===== src/rtl/rect_fill_engine_if.sv =====
// Command and pixel-port bundle between the game controller, the rectangle
// engine and the VGA adapter write port.
interface rect_fill_engine_if #(
    parameter int X_W      = 8,
    parameter int Y_W      = 7,
    parameter int COLOUR_W = 3
);
    // Command side
    logic                start;
    logic [X_W-1:0]      x0;
    logic [Y_W-1:0]      y0;
    logic [X_W-1:0]      width;
    logic [Y_W-1:0]      height;
    logic [COLOUR_W-1:0] colour_in;
    logic                mode;
    logic                busy;
    logic                done;

    // Adapter side
    logic [X_W-1:0]      x;
    logic [Y_W-1:0]      y;
    logic [COLOUR_W-1:0] colour;
    logic                plot;

    modport master (
        output start, x0, y0, width, height, colour_in, mode,
        input  x, y, colour, plot, busy, done
    );

    modport slave (
        input  start, x0, y0, width, height, colour_in, mode,
        output x, y, colour, plot, busy, done
    );
endinterface


===== src/rtl/rect_fill_engine.sv =====
// Rectangle raster engine: optional full-screen clear after reset, then clipped
// solid or outline rectangles, one registered pixel per clock.
module rect_fill_engine #(
    parameter int                  SCREEN_W       = 160,
    parameter int                  SCREEN_H       = 120,
    parameter int                  X_W            = 8,
    parameter int                  Y_W            = 7,
    parameter int                  COLOUR_W       = 3,
    parameter bit                  CLEAR_ON_RESET = 1'b1,
    parameter logic [COLOUR_W-1:0] CLEAR_COLOUR   = 3'b111
) (
    input  logic                    clock,
    input  logic                    resetn,
    rect_fill_engine_if.slave       bus
);

    localparam logic [X_W:0]   SW    = (X_W+1)'(SCREEN_W);
    localparam logic [Y_W:0]   SH    = (Y_W+1)'(SCREEN_H);
    localparam logic [X_W-1:0] X_MAX = X_W'(SCREEN_W - 1);
    localparam logic [Y_W-1:0] Y_MAX = Y_W'(SCREEN_H - 1);

    typedef enum logic [1:0] {
        S_CLEAR,
        S_IDLE,
        S_DRAW,
        S_FINISH
    } state_t;

    state_t              state_q, state_d;
    logic [X_W-1:0]      x_q, x_d;
    logic [Y_W-1:0]      y_q, y_d;
    logic [COLOUR_W-1:0] colour_q, colour_d;
    logic                plot_q, plot_d;
    logic                busy_q, busy_d;
    logic                done_q, done_d;

    // Command latched at accept: origin, last column/row and mode
    logic [X_W-1:0]      x0_q, x0_d, xl_q, xl_d;
    logic [Y_W-1:0]      y0_q, y0_d, yl_q, yl_d;
    logic                mode_q, mode_d;

    // Clipped extents, computed one bit wider so SCREEN - origin cannot wrap
    logic [X_W:0] x_room, ew, x_last;
    logic [Y_W:0] y_room, eh, y_last;

    assign x_room = ({1'b0, bus.x0} >= SW) ? '0 : SW - {1'b0, bus.x0};
    assign y_room = ({1'b0, bus.y0} >= SH) ? '0 : SH - {1'b0, bus.y0};
    assign ew     = ({1'b0, bus.width}  < x_room) ? {1'b0, bus.width}  : x_room;
    assign eh     = ({1'b0, bus.height} < y_room) ? {1'b0, bus.height} : y_room;
    assign x_last = {1'b0, bus.x0} + ew - 1'b1;
    assign y_last = {1'b0, bus.y0} + eh - 1'b1;

    // NOTE: every signal written here gets a default first, so no path leaves a
    // value unassigned and no latch is inferred.
    always_comb begin
        state_d  = state_q;
        x_d      = x_q;
        y_d      = y_q;
        colour_d = colour_q;
        plot_d   = 1'b0;
        busy_d   = 1'b0;
        done_d   = 1'b0;
        x0_d     = x0_q;
        y0_d     = y0_q;
        xl_d     = xl_q;
        yl_d     = yl_q;
        mode_d   = mode_q;

        unique case (state_q)
            S_CLEAR: begin
                busy_d   = 1'b1;
                plot_d   = 1'b1;
                colour_d = CLEAR_COLOUR;
                // plot low means (0,0) has not been presented yet
                if (!plot_q) begin
                    x_d = '0;
                    y_d = '0;
                end else if (x_q == X_MAX) begin
                    if (y_q == Y_MAX) begin
                        state_d = S_FINISH;
                        busy_d  = 1'b0;
                        plot_d  = 1'b0;
                        done_d  = 1'b1;
                    end else begin
                        x_d = '0;
                        y_d = y_q + 1'b1;
                    end
                end else begin
                    x_d = x_q + 1'b1;
                end
            end

            S_IDLE: begin
                if (bus.start) begin
                    x0_d     = bus.x0;
                    y0_d     = bus.y0;
                    xl_d     = x_last[X_W-1:0];
                    yl_d     = y_last[Y_W-1:0];
                    mode_d   = bus.mode;
                    colour_d = bus.colour_in;
                    if (ew == '0 || eh == '0) begin
                        state_d = S_FINISH;
                        done_d  = 1'b1;
                    end else begin
                        // First pixel sits on the top row, so it is always a border pixel
                        state_d = S_DRAW;
                        busy_d  = 1'b1;
                        plot_d  = 1'b1;
                        x_d     = bus.x0;
                        y_d     = bus.y0;
                    end
                end
            end

            S_DRAW: begin
                busy_d = 1'b1;
                if (x_q == xl_q && y_q == yl_q) begin
                    state_d = S_FINISH;
                    busy_d  = 1'b0;
                    done_d  = 1'b1;
                end else begin
                    if (x_q == xl_q) begin
                        x_d = x0_q;
                        y_d = y_q + 1'b1;
                    end else begin
                        x_d = x_q + 1'b1;
                    end
                    // NOTE: blocking assignments in combinational logic, so x_d/y_d
                    // read back here already hold the next pixel position.
                    plot_d = !mode_q || x_d == x0_q || x_d == xl_q ||
                             y_d == y0_q || y_d == yl_q;
                end
            end

            S_FINISH: state_d = S_IDLE;

            default: state_d = S_IDLE;
        endcase
    end

    always_ff @(posedge clock) begin
        if (!resetn) begin
            state_q  <= CLEAR_ON_RESET ? S_CLEAR : S_IDLE;
            x_q      <= '0;
            y_q      <= '0;
            colour_q <= '0;
            plot_q   <= 1'b0;
            busy_q   <= 1'b0;
            done_q   <= 1'b0;
        end else begin
            state_q  <= state_d;
            x_q      <= x_d;
            y_q      <= y_d;
            colour_q <= colour_d;
            plot_q   <= plot_d;
            busy_q   <= busy_d;
            done_q   <= done_d;
        end
    end

    // NOTE: command registers carry no reset; they are always loaded on accept
    // before any state reads them.
    always_ff @(posedge clock) begin
        x0_q   <= x0_d;
        y0_q   <= y0_d;
        xl_q   <= xl_d;
        yl_q   <= yl_d;
        mode_q <= mode_d;
    end

    assign bus.x      = x_q;
    assign bus.y      = y_q;
    assign bus.colour = colour_q;
    assign bus.plot   = plot_q;
    assign bus.busy   = busy_q;
    assign bus.done   = done_q;

endmodule


===== src/flat_wrapper.sv =====
// flat-port wrapper written by rule: the top's interface ports become plain ports
module rect_fill_engine_flat 
#(
    parameter int                  SCREEN_W       = 160,
    parameter int                  SCREEN_H       = 120,
    parameter int                  X_W            = 8,
    parameter int                  Y_W            = 7,
    parameter int                  COLOUR_W       = 3,
    parameter bit                  CLEAR_ON_RESET = 1'b1,
    parameter logic [COLOUR_W-1:0] CLEAR_COLOUR   = 3'b111
)
  (clock, resetn, bus_start, bus_x0, bus_y0, bus_width, bus_height, bus_colour_in, bus_mode, bus_x, bus_y, bus_colour, bus_plot, bus_busy, bus_done);
  rect_fill_engine_if #(.X_W(X_W), .Y_W(Y_W), .COLOUR_W(COLOUR_W)) bus_i ();
  input  logic clock;
  input  logic resetn;
  input wire logic [$bits(bus_i.start)-1:0] bus_start;
  input wire logic [$bits(bus_i.x0)-1:0] bus_x0;
  input wire logic [$bits(bus_i.y0)-1:0] bus_y0;
  input wire logic [$bits(bus_i.width)-1:0] bus_width;
  input wire logic [$bits(bus_i.height)-1:0] bus_height;
  input wire logic [$bits(bus_i.colour_in)-1:0] bus_colour_in;
  input wire logic [$bits(bus_i.mode)-1:0] bus_mode;
  output wire logic [$bits(bus_i.x)-1:0] bus_x;
  output wire logic [$bits(bus_i.y)-1:0] bus_y;
  output wire logic [$bits(bus_i.colour)-1:0] bus_colour;
  output wire logic [$bits(bus_i.plot)-1:0] bus_plot;
  output wire logic [$bits(bus_i.busy)-1:0] bus_busy;
  output wire logic [$bits(bus_i.done)-1:0] bus_done;
  assign bus_i.start = bus_start;
  assign bus_i.x0 = bus_x0;
  assign bus_i.y0 = bus_y0;
  assign bus_i.width = bus_width;
  assign bus_i.height = bus_height;
  assign bus_i.colour_in = bus_colour_in;
  assign bus_i.mode = bus_mode;
  assign bus_x = bus_i.x;
  assign bus_y = bus_i.y;
  assign bus_colour = bus_i.colour;
  assign bus_plot = bus_i.plot;
  assign bus_busy = bus_i.busy;
  assign bus_done = bus_i.done;
  rect_fill_engine #(.SCREEN_W(SCREEN_W), .SCREEN_H(SCREEN_H), .X_W(X_W), .Y_W(Y_W), .COLOUR_W(COLOUR_W), .CLEAR_ON_RESET(CLEAR_ON_RESET), .CLEAR_COLOUR(CLEAR_COLOUR)) u_core (.clock(clock), .resetn(resetn), .bus(bus_i));
endmodule

===== config.mk =====
export PLATFORM = ihp-sg13g2
export DESIGN_NAME = rect_fill_engine_flat
export DESIGN_NICKNAME = d
export VERILOG_FILES = /design/src/rtl/rect_fill_engine_if.sv /design/src/rtl/rect_fill_engine.sv /design/src/flat_wrapper.sv
export SDC_FILE = /design/constraint.sdc
export NUM_CORES = 1
export LEC_CHECK = 0
export BUFFER_PORTS_ARGS = -buffer_cell sg13g2_buf_1
export CORE_MARGIN = 22
export CORE_UTILIZATION = 45
export CTS_CLUSTER_SIZE = 7
export DETAILED_ROUTE_END_ITERATION = 6
export HOLD_SLACK_MARGIN = 0.03
export PLACE_DENSITY = 0.71
export SYNTH_ARGS = -nofsm -noshare
export SYNTH_HDL_FRONTEND = slang
export SYNTH_SLANG_ARGS = --single-unit

===== constraint.sdc =====
create_clock -name clock -period 3.13 [get_ports clock]
set_input_delay 0.313 -clock clock [delete_from_list [all_inputs] [get_ports clock]]
set_output_delay 0.313 -clock clock [all_outputs]
set_load 0.005 [all_outputs]

==> Word level (Yosys, flattened, before mapping) <==
Cells that the tools add are included.
{ "totals": {"reg_bits": 54, "input_bits": 37, "wordCells": 111} }
{ "classes": {"add_sub_neg": 8, "order_cmp": 4, "eq_ne": 21, "n_mux": 49, "n_reduce_logical": 17} }
{ "ops": {"columns": ["operator", "n"], "rows": [
  ["two-way mux 8 bit", 11],
  ["two-way mux 7 bit", 9],
  ["equality test 8 bit", 3],
  ["case mux 8 bit (3 select lines)", 1],
  ["equality test 7 bit", 3],
  ["case mux 7 bit (3 select lines)", 1],
  ["two-way mux 9 bit", 2],
  ["two-way mux 1 bit", 14],
  ["two-way mux 2 bit", 5],
  ["AND reduction 5 bit", 2],
  ["zero test 9 bit", 1],
  ["less-than comparator 8 x 9 -> 1 bit", 1],
  ["case mux 1 bit (3 select lines)", 3],
  ["subtractor 8 x 8 -> 9 bit, first input constant", 1],
  ["adder 8 x 1 -> 8 bit, second input constant", 1],
  ["adder 8 bit", 1],
  ["equality test 8 bit, second input constant", 1],
  [">= comparator 8 bit, second input constant", 1],
  ["zero test 8 bit", 1],
  ["less-than comparator 7 x 8 -> 1 bit", 1],
  ["!= test 2 x 1 -> 1 bit, second input constant", 4],
  ["case mux 2 bit (4 select lines)", 1],
  ["subtractor 7 x 7 -> 8 bit, first input constant", 1],
  ["subtractor 8 x 1 -> 8 bit, second input constant", 1],
  ["20 further kinds", 29]
]} }

==> Longest topological paths before layout <==
Gate-level depths: netlist of the first run.
{ "depth": {"ltp_word": 11, "depth_mapped": 18, "mapped_depth_nobuf": 12} }

==> Worst setup path after synthesis of the first run <==
Ideal clock, no wire load.
{ "synth_path": {"kind": "input to register", "start": "input bus_x0[1]", "end": "register u_core.xl_q[7]", "setup_ns": 0.119, "arrival_ns": 2.221, "t_required_ns": 3.011, "setup_slack_ns": 0.791, "path_stages": 15, "n_path_buf": 3, "cell_sequence": "buf_16 > nor4_2 > a21oi_2 > a221oi_1 > o21ai_1 > a22oi_1 > buf_8 > buf_16 > or2_2 > nand4_1 > and2_2 > a221oi_1 > a21oi_1 > mux2_1 > a21o_1"} }
{ "synth_via": {"elab_chain_len": 6} }
{ "synth_rtl": {"columns": ["item", "line_no", "text"], "rows": [
  ["start, declared", "flat_wrapper.sv:17", "input wire logic [$bits(bus_i.x0)-1:0] bus_x0;"],
  ["subtractor 8 x 8 -> 9 bit or >= comparator 8 bit (tied branches)", "rect_fill_engine.sv:46", "assign x_room = ({1'b0, bus.x0} >= SW) ? '0 : SW - {1'b0, bus.x0};"],
  ["two-way mux 9 bit", "rect_fill_engine.sv:46", null],
  ["less-than comparator 8 x 9 -> 1 bit", "rect_fill_engine.sv:48", "assign ew = ({1'b0, bus.width} < x_room) ? {1'b0, bus.width} : x_room;"],
  ["two-way mux 9 bit", "rect_fill_engine.sv:48", null],
  ["adder 8 bit (*)", "rect_fill_engine.sv:50", "assign x_last = {1'b0, bus.x0} + ew - 1'b1;"],
  ["subtractor 8 x 1 -> 8 bit (*)", "rect_fill_engine.sv:50", null],
  ["end signal, assigned", "rect_fill_engine.sv:166", "xl_q <= xl_d;"],
  ["end, declared", "rect_fill_engine.sv:38", "logic [X_W-1:0] x0_q, x0_d, xl_q, xl_d;"]
]} }
Mark *: on every way between the ends. The rest lies on a longest branch, timed or not.
A chain may end at the register's enable or synchronous reset.

==> Final worst setup path of the first run <==
Ends and elaborated chain as after synthesis.

==> flow_summary.rst, run 1 <==
.. list-table::
   :header-rows: 1

   * - Metric
     - Value
   * - Die H
     - between 150 and 200 microns
   * - Unique masters post-synth
     - 36
   * - Count of synthesis-stage warnings from yosys
     - 1
   * - Total number of placement rows
     - 39
   * - Final number of hold-violating endpoints
     - 0
   * - Buffer levels on the longest clock path
     - 2
   * - Insertion delay of the later-clocked pin in the worst-skew pair
     - 0.18 ns
   * - GP Congestion
     - 0.5248
   * - Most common cell after layout, fill and taps aside
     - sg13g2_buf_1
   * - Final setup violation count
     - 0
   * - Cell Chain, Critical Path
     - buf_1, nor4_2, a21oi_2, a221oi_1, o21ai_1, a22oi_1, buf_1, nand3b_1, nand4_1, a21o_1, a221oi_1, a21oi_1, mux2_1, a21o_1
   * - Antenna Cells
     - 0
   * - Number of synthesized register bits
     - 54
   * - Standby leakage power
     - 736.8 nW
   * - Post-Place Cells
     - 895
   * - Outcome
     - finished clean
   * - CTS buffer count
     - 9
   * - Multiplexer share of the synthesized area
     - under 10%
   * - WL per Instance
     - roughly 22 microns
   * - Area fraction of the dominant cell type after synthesis
     - approximately 26%
   * - Arr. time, crit path
     - 2.76 ns
   * - Mean area per synthesized cell
     - 12.64 sq um
   * - Power density over the cells
     - 183.4 nW/um^2
   * - Wire length of the first global-routing pass
     - 32.38 mm
   * - Aggregate global-route resource usage
     - about 7%
   * - # Post-CTS Setup Buffers
     - 0
   * - Unrepaired setup endpoints after global routing
     - false
   * - Biggest cell delay along the critical path
     - between 0.3 and 0.4 ns
   * - TritonCTS clock tree
     - done
   * - Dominant combinational cell family by area after synthesis
     - simple AND/OR/NAND/NOR gates
   * - Antenna violations before repair
     - 0
   * - Seq/Total Area, Yosys
     - 25.85%
   * - Commonest cells after routing, fill and taps aside
     - sg13g2_buf_1 (116), sg13g2_o21ai_1 (85), sg13g2_nand2_1 (70)
   * - I/O pin total
     - between 50 and 60
   * - Post-layout nets
     - 943
   * - Crit path capture type
     - flop
   * - CTS H-tree depth
     - 3
   * - Slew at the pin with the worst max-slew slack
     - 0.3979 ns
   * - Pins Over Slew Limit
     - 0
   * - Post-detailed-route via-to-cell ratio
     - 6.102
   * - Fraction of the core area covered by cells at the end of the flow
     - 49.09%
   * - Initial Utilization
     - between 40 and 50%
   * - Post-synthesis cell count
     - 810
   * - Setup TNS
     - 0 ns
   * - Max Freq
     - 371.9 MHz
   * - Complex-gate fraction of the synthesized area
     - 20.15%
   * - Pins over their fanout limit
     - 0
   * - Post-route clock skew
     - 0.003721 ns
   * - Highest fanout seen on the critical path
     - 6
   * - Count of non-filler cells in the finished layout
     - between 900 and 1,000
   * - PnR Total Power
     - 2.001 mW
   * - DRC violation total after the first TritonRoute iteration
     - 291
   * - Root Buffer Master
     - sg13g2_buf_8
   * - Fillcell total
     - between 1,000 and 1,500
   * - Data required time at the worst endpoint
     - 3.20 ns
   * - Tap Cells
     - 0
   * - Remaining DRCs
     - 0
   * - Netlist area before placement
     - approximately 10,000 sq um
   * - Number of port buffers
     - 57
   * - Number of instances resized during post-cts repair
     - 0
   * - Worst slack at placement
     - 0.2555 ns
   * - Headroom to the max-slew limit
     - 84.13%
   * - TritonCTS sink count
     - 54
   * - Sort of element at the start of the critical path
     - primary input
   * - Relative area change from synthesis to final layout
     - 6.577%
   * - Slowest cell on the critical path
     - sg13g2_nor4_2
   * - Area contributors post-synth
     - sg13g2_dfrbpq_1 (26%), sg13g2_o21ai_1 (7.5%), sg13g2_xnor2_1 (6.4%)
   * - Final worst setup slack
     - 0.4414 ns
   * - WL final
     - 20.23 mm
   * - Critical path start-end classification
     - in -> reg
   * - Share of post-route cells with drive strength above 1
     - 1.656%
   * - Total gr overflow
     - 0
   * - Leading area contributor after synthesis
     - sg13g2_dfrbpq_1
   * - Hold Path Stages
     - 2
   * - Max-cap violations
     - 0
   * - Post-DP HPWL
     - 16.65 mm
   * - Clock transition time at the flip-flop clock pins of the worst setup and hold paths
     - around 0.030 ns
   * - Cell depth of the worst flop-to-flop path
     - 11
   * - Worst IR Drop VDD
     - 4.118 mV
   * - Post-route ant nets
     - 0
   * - DR vias
     - approximately 5,500
   * - Final period util
     - a little under nine tenths
   * - Fraction of the mapped netlist area in simple logic gates
     - 27.50%
   * - Class of the worst hold path
     - reg -> reg
   * - First-pass iteration count of the detailed router
     - 4
   * - Top FF cell, synth
     - sg13g2_dfrbpq_1
   * - CTS Hold Buffers Added
     - 0
   * - XOR/XNOR share of the synthesized area
     - 11.49%
   * - Area of the die
     - 37,950 sq um
   * - Chip Width
     - 194.8 microns
   * - Final critical path time including I/O delays and setup
     - roughly 2.7 ns
   * - Pin count of the biggest net entering global routing
     - 9
   * - Core Box Area
     - 22,220 sq um
   * - Number of global-route vias before repair
     - 5,476
==> metal layers <==
metal	wire, microns	GRT usage [%]
Metal3	10080	12.74
Metal5	0	0
Metal2	9596	15.57
Metal4	546	0
==> stage by stage <==
stage | instance area (sq um) | hold slack, ns
after global placement | 10690 | 0.2812
after global routing | 10910 | 0.3065
final | 10910 | 0.2966
after detailed placement | 10690 | 0.2946
after CTS | 10910 | 0.3034
after floorplan | 10620 | 0.2702
==> critical path, delay by kind of cell <==
family          cells  cell delay [ns]
compound gates      8             1.34
buf+inv             2             0.25
simple gates        3             0.68
mux                 1             0.15
==> flip-flops by register name, indices dropped and copies added, names as in the netlist <==
| name | cells |
|---|---|
| u_core.bus.colour | 3 |
| u_core.bus.plot | 1 |
| u_core.bus.x | 8 |
| u_core.bus.done | 1 |
| u_core.yl_q | 7 |
| u_core.xl_q | 8 |
| u_core.state_q | 2 |
| u_core.mode_q | 1 |
| u_core.y0_q | 7 |
| u_core.x0_q | 8 |
| u_core.bus.busy | 1 |
| u_core.bus.y | 7 |
==> report_power, final <==
group	internal [mW]	switching, mW
clock network	0.214	0.171
logic	0.242	0.317
registers	1.02	0.0371
==> cell type report <==
cell class	instances	area, sq um	area share (%)
clock buffer	9	212.3	1.946
clock inverter	2	10.89	0.09980
inverter	33	181.4	1.663
multi-input combinational	637	6615	60.65
sequential	54	2645	24.25
tie	54	391.9	3.593
timing repair buffer	117	851.0	7.801
==> kinds of logic after synthesis <==
kind of cell,Yosys count
xor gates and xnor gates,81
and+or+nand+nor,322
other,1
AOI/OAI and AO/OA,203
muxes,31
buffers and inverters,118
DFF,54
==> Yosys cell counts, drive strengths merged (19+ instances only) <==
cell and number:
and2 26, nand2 70, xor2 36, inv 33
nor2 68, a21oi 62, xnor2 45, buf 85
nand3 27, nor3 44, mux2 31, a221oi 22
dfrbpq 54, a21o 19, o21ai 85
==> path summary, 6_finish.rpt <==
path	from	to	slack [ns]
setup / recovery	bus_x0[1]	u_core.xl_q[7]	0.44
hold / removal	u_core.y0_q[4]	u_core.y0_q[4]	0.30
setup reg to reg	u_core.bus.x[2]	u_core.bus.x[6]	0.91
hold reg to reg	u_core.y0_q[4]	u_core.y0_q[4]	0.30
Note: power is estimated with default switching activity, not from simulation.
==> run 2: changes to the inputs <==
--- a/config.mk
+++ b/config.mk
@@ -6,6 +6,7 @@
 export NUM_CORES = 1
 export LEC_CHECK = 0
 export BUFFER_PORTS_ARGS = -buffer_cell sg13g2_buf_1
+export CORE_ASPECT_RATIO = 2
 export CORE_MARGIN = 22
 export CORE_UTILIZATION = 45
 export CTS_CLUSTER_SIZE = 7
==> run 2 against run 1 <==
  * Total power rose by 11%
  * Sequential power barely moved
  * Worst hold slack got worse by 0.0076 ns
  * Global-route usage rose by 0.22 points
  * Register-to-register slack barely moved
  * Flip-flop and latch count did not move
  * Via count fell by 0.58%
==> flow_summary.rst, run 2 (synthesis gave the netlist of run 1 again) <==
.. list-table::
   :header-rows: 1

   * - Metric
     - Value
   * - Unrepaired setup endpoints after global routing
     - false
   * - Class of the worst hold path
     - in -> reg
   * - First-pass iteration count of the detailed router
     - 6
   * - Post-layout nets
     - 940
   * - CP startpoint
     - bus_x0[2]
   * - Die H
     - 257.3 microns
   * - Worst Hold Slack
     - 0.2890 ns
   * - Clock transition time at the flip-flop clock pins of the worst setup and hold paths
     - ~0.02 ns
   * - Finished layout cell area
     - 11,060 sq um
   * - Post-DP HPWL
     - 17.05 mm
   * - TritonCTS sink count
     - 54
   * - Insertion delay of the later-clocked pin in the worst-skew pair
     - 0.21 ns
   * - I/O pin total
     - 58
   * - P_int
     - between 1.5 and 2 mW
   * - Share of power burned in registers
     - between 40% and 50%
   * - Pins over their fanout limit
     - 0
   * - Arr. time, crit path
     - roughly 2.8 ns
   * - Length of routed Metal3 wiring
     - between 8 and 9 mm
   * - Headroom to the max-slew limit
     - 85.66%
   * - Post-route ant nets
     - 0
   * - Standby leakage power
     - 750.7 nW
   * - Share of total power consumed by net switching
     - 25.39%
   * - Power density over the cells
     - 200.7 nW/um^2
   * - Launch instance of the worst register-to-register path
     - u_core.bus.x[1]
   * - Core Box Area
     - around 23,000 sq um
   * - Sort of element at the start of the critical path
     - primary input
   * - Antenna violations before repair
     - 0
   * - Aggregate global-route resource usage
     - 7.235%
   * - Post-detailed-route via-to-cell ratio
     - 6.086
   * - Slew at the pin with the worst max-slew slack
     - 0.3596 ns
   * - DR vias
     - 5,496
   * - Total gr overflow
     - 0
   * - Outcome
     - finished clean
   * - Length of routed wiring on Metal2
     - 11.37 mm
   * - Number of global-route vias before repair
     - 5,230
   * - Share of post-route cells with drive strength above 1
     - approximately 1.6%
   * - Worst IR Drop VDD
     - 2.166 mV
   * - Relative area change from synthesis to final layout
     - 8.049%
   * - Highest fanout seen on the critical path
     - 8
   * - Max-cap violations
     - 0
   * - Chip Width
     - 150.6 microns
   * - DRC violation total after the first TritonRoute iteration
     - 340
   * - Most common cell after layout, fill and taps aside
     - sg13g2_buf_1
   * - Placed standard-cell area
     - 10,660 sq um
   * - Final period util
     - 87.08%
   * - Crit path capture type
     - flop
   * - CTS H-tree depth
     - 3
   * - Data required time at the worst endpoint
     - 3.23 ns
   * - Initial Utilization
     - 45.37%
   * - Post-route clock skew
     - ~0.0022 ns
   * - Final critical path time including I/O delays and setup
     - 2.726 ns
   * - Pin count of the biggest net entering global routing
     - 9
   * - Final setup violation count
     - 0
   * - Max Freq
     - 366.9 MHz
   * - Pins Over Slew Limit
     - 0
   * - Number of instances resized during post-cts repair
     - 0
   * - Metal4 Routed Length
     - roughly 1.1 mm
   * - Total number of placement rows
     - 56
   * - WL per Instance
     - 22.65 microns
   * - Buffer levels on the longest clock path
     - 2
   * - Final number of hold-violating endpoints
     - 0
   * - CTS Hold Buffers Added
     - 0
   * - Number of port buffers
     - 57
   * - Root Buffer Master
     - sg13g2_buf_8
   * - Critical path start-end classification
     - in -> reg
   * - Setup TNS
     - 0 ns
   * - Tap Cells
     - 0
   * - Antenna Cells
     - 0
   * - Fillcell total
     - 1,417
   * - Remaining DRCs
     - 0
   * - Start point of the worst hold path
     - bus_mode
   * - Area of the die
     - 38,760 sq um
   * - Power share of the clock group
     - between 20% and 30%
   * - Net switching component of the power
     - 0.5634 mW
   * - Wire length of the first global-routing pass
     - 32.35 mm
   * - Commonest cells after routing, fill and taps aside
     - sg13g2_buf_1 (114), sg13g2_o21ai_1 (85), sg13g2_nand2_1 (70)
   * - Combinational fraction of design power
     - 25.9%
   * - CTS buffer count
     - 9
   * - TritonCTS clock tree
     - done
   * - WL final
     - 20.45 mm
   * - Fraction of the core area covered by cells at the end of the flow
     - 49.03%
   * - GP Congestion
     - slightly above 0.5
   * - # Post-CTS Setup Buffers
     - 0
## run 2: changes by cell type in the layout (fill, tap and decap cells not counted), sizes merged
cell	before	now
buf	126	123
## run 2: final timing paths
check,to,slack (ns),cells after the start
worst min-delay path,u_core.mode_q,0.29,2
worst max-delay path,u_core.xl_q[7],0.40,14
worst max register to register,u_core.bus.x[6],0.91,10
worst min register to register,u_core.y0_q[6],0.29,2
## run 2: per-layer routing
metal / up-vias / track usage (%) / part of all wire (%)
Metal1: 2955 / - / -
Metal2: 2391 / 20.08 / 56
Metal3: 150 / 9.760 / 39
Metal4: 0 / 0.2734 / 5.2
Metal5: - / 0 / 0
## run 2: layout make-up
type	instances	area, sq um	area share [%]
Multi-Input combinational cell	637	6615	59.82
Sequential cell	54	2645	23.92
Timing Repair Buffer	114	827.4	7.482
Tie cell	54	391.9	3.544
Clock buffer	9	386.5	3.495
Inverter	33	181.4	1.641
Clock inverter	2	10.89	0.09844
## run 2: power groups by stage
stage / combinational [mW] / sequential, mW / clock, mW
2_1_floorplan: 0.456 / 1.05 / 0
3_3_place_gp: 0.564 / 1.06 / 0
3_5_place_dp: 0.567 / 1.07 / 0
4_1_cts: 0.570 / 1.06 / 0.601
5_1_grt: 0.635 / 1.06 / 0.624
6_report: 0.574 / 1.06 / 0.588
## run 2: metrics by stage
stage          cells  total power, mW  setup WS [ns]
2_1_floorplan    863            1.509         0.7906
3_3_place_gp     892            1.626         0.2991
3_5_place_dp     892            1.632         0.2294
4_1_cts          903            2.228         0.4659
5_1_grt          903            2.322         0.2202
6_report         903            2.219         0.4043
## run 2: critical path, cell delays in order
cell and delay, ns:
sg13g2_buf_1 0.13, sg13g2_nor4_2 0.32, sg13g2_a21oi_2 0.16, sg13g2_a221oi_1 0.17, sg13g2_o21ai_1 0.12, sg13g2_a22oi_1 0.23
sg13g2_buf_1 0.23, sg13g2_or2_1 0.12, sg13g2_nand4_1 0.24, sg13g2_a21o_1 0.18, sg13g2_a221oi_1 0.23, sg13g2_a21oi_1 0.13
sg13g2_mux2_1 0.15, sg13g2_a21o_1 0.12
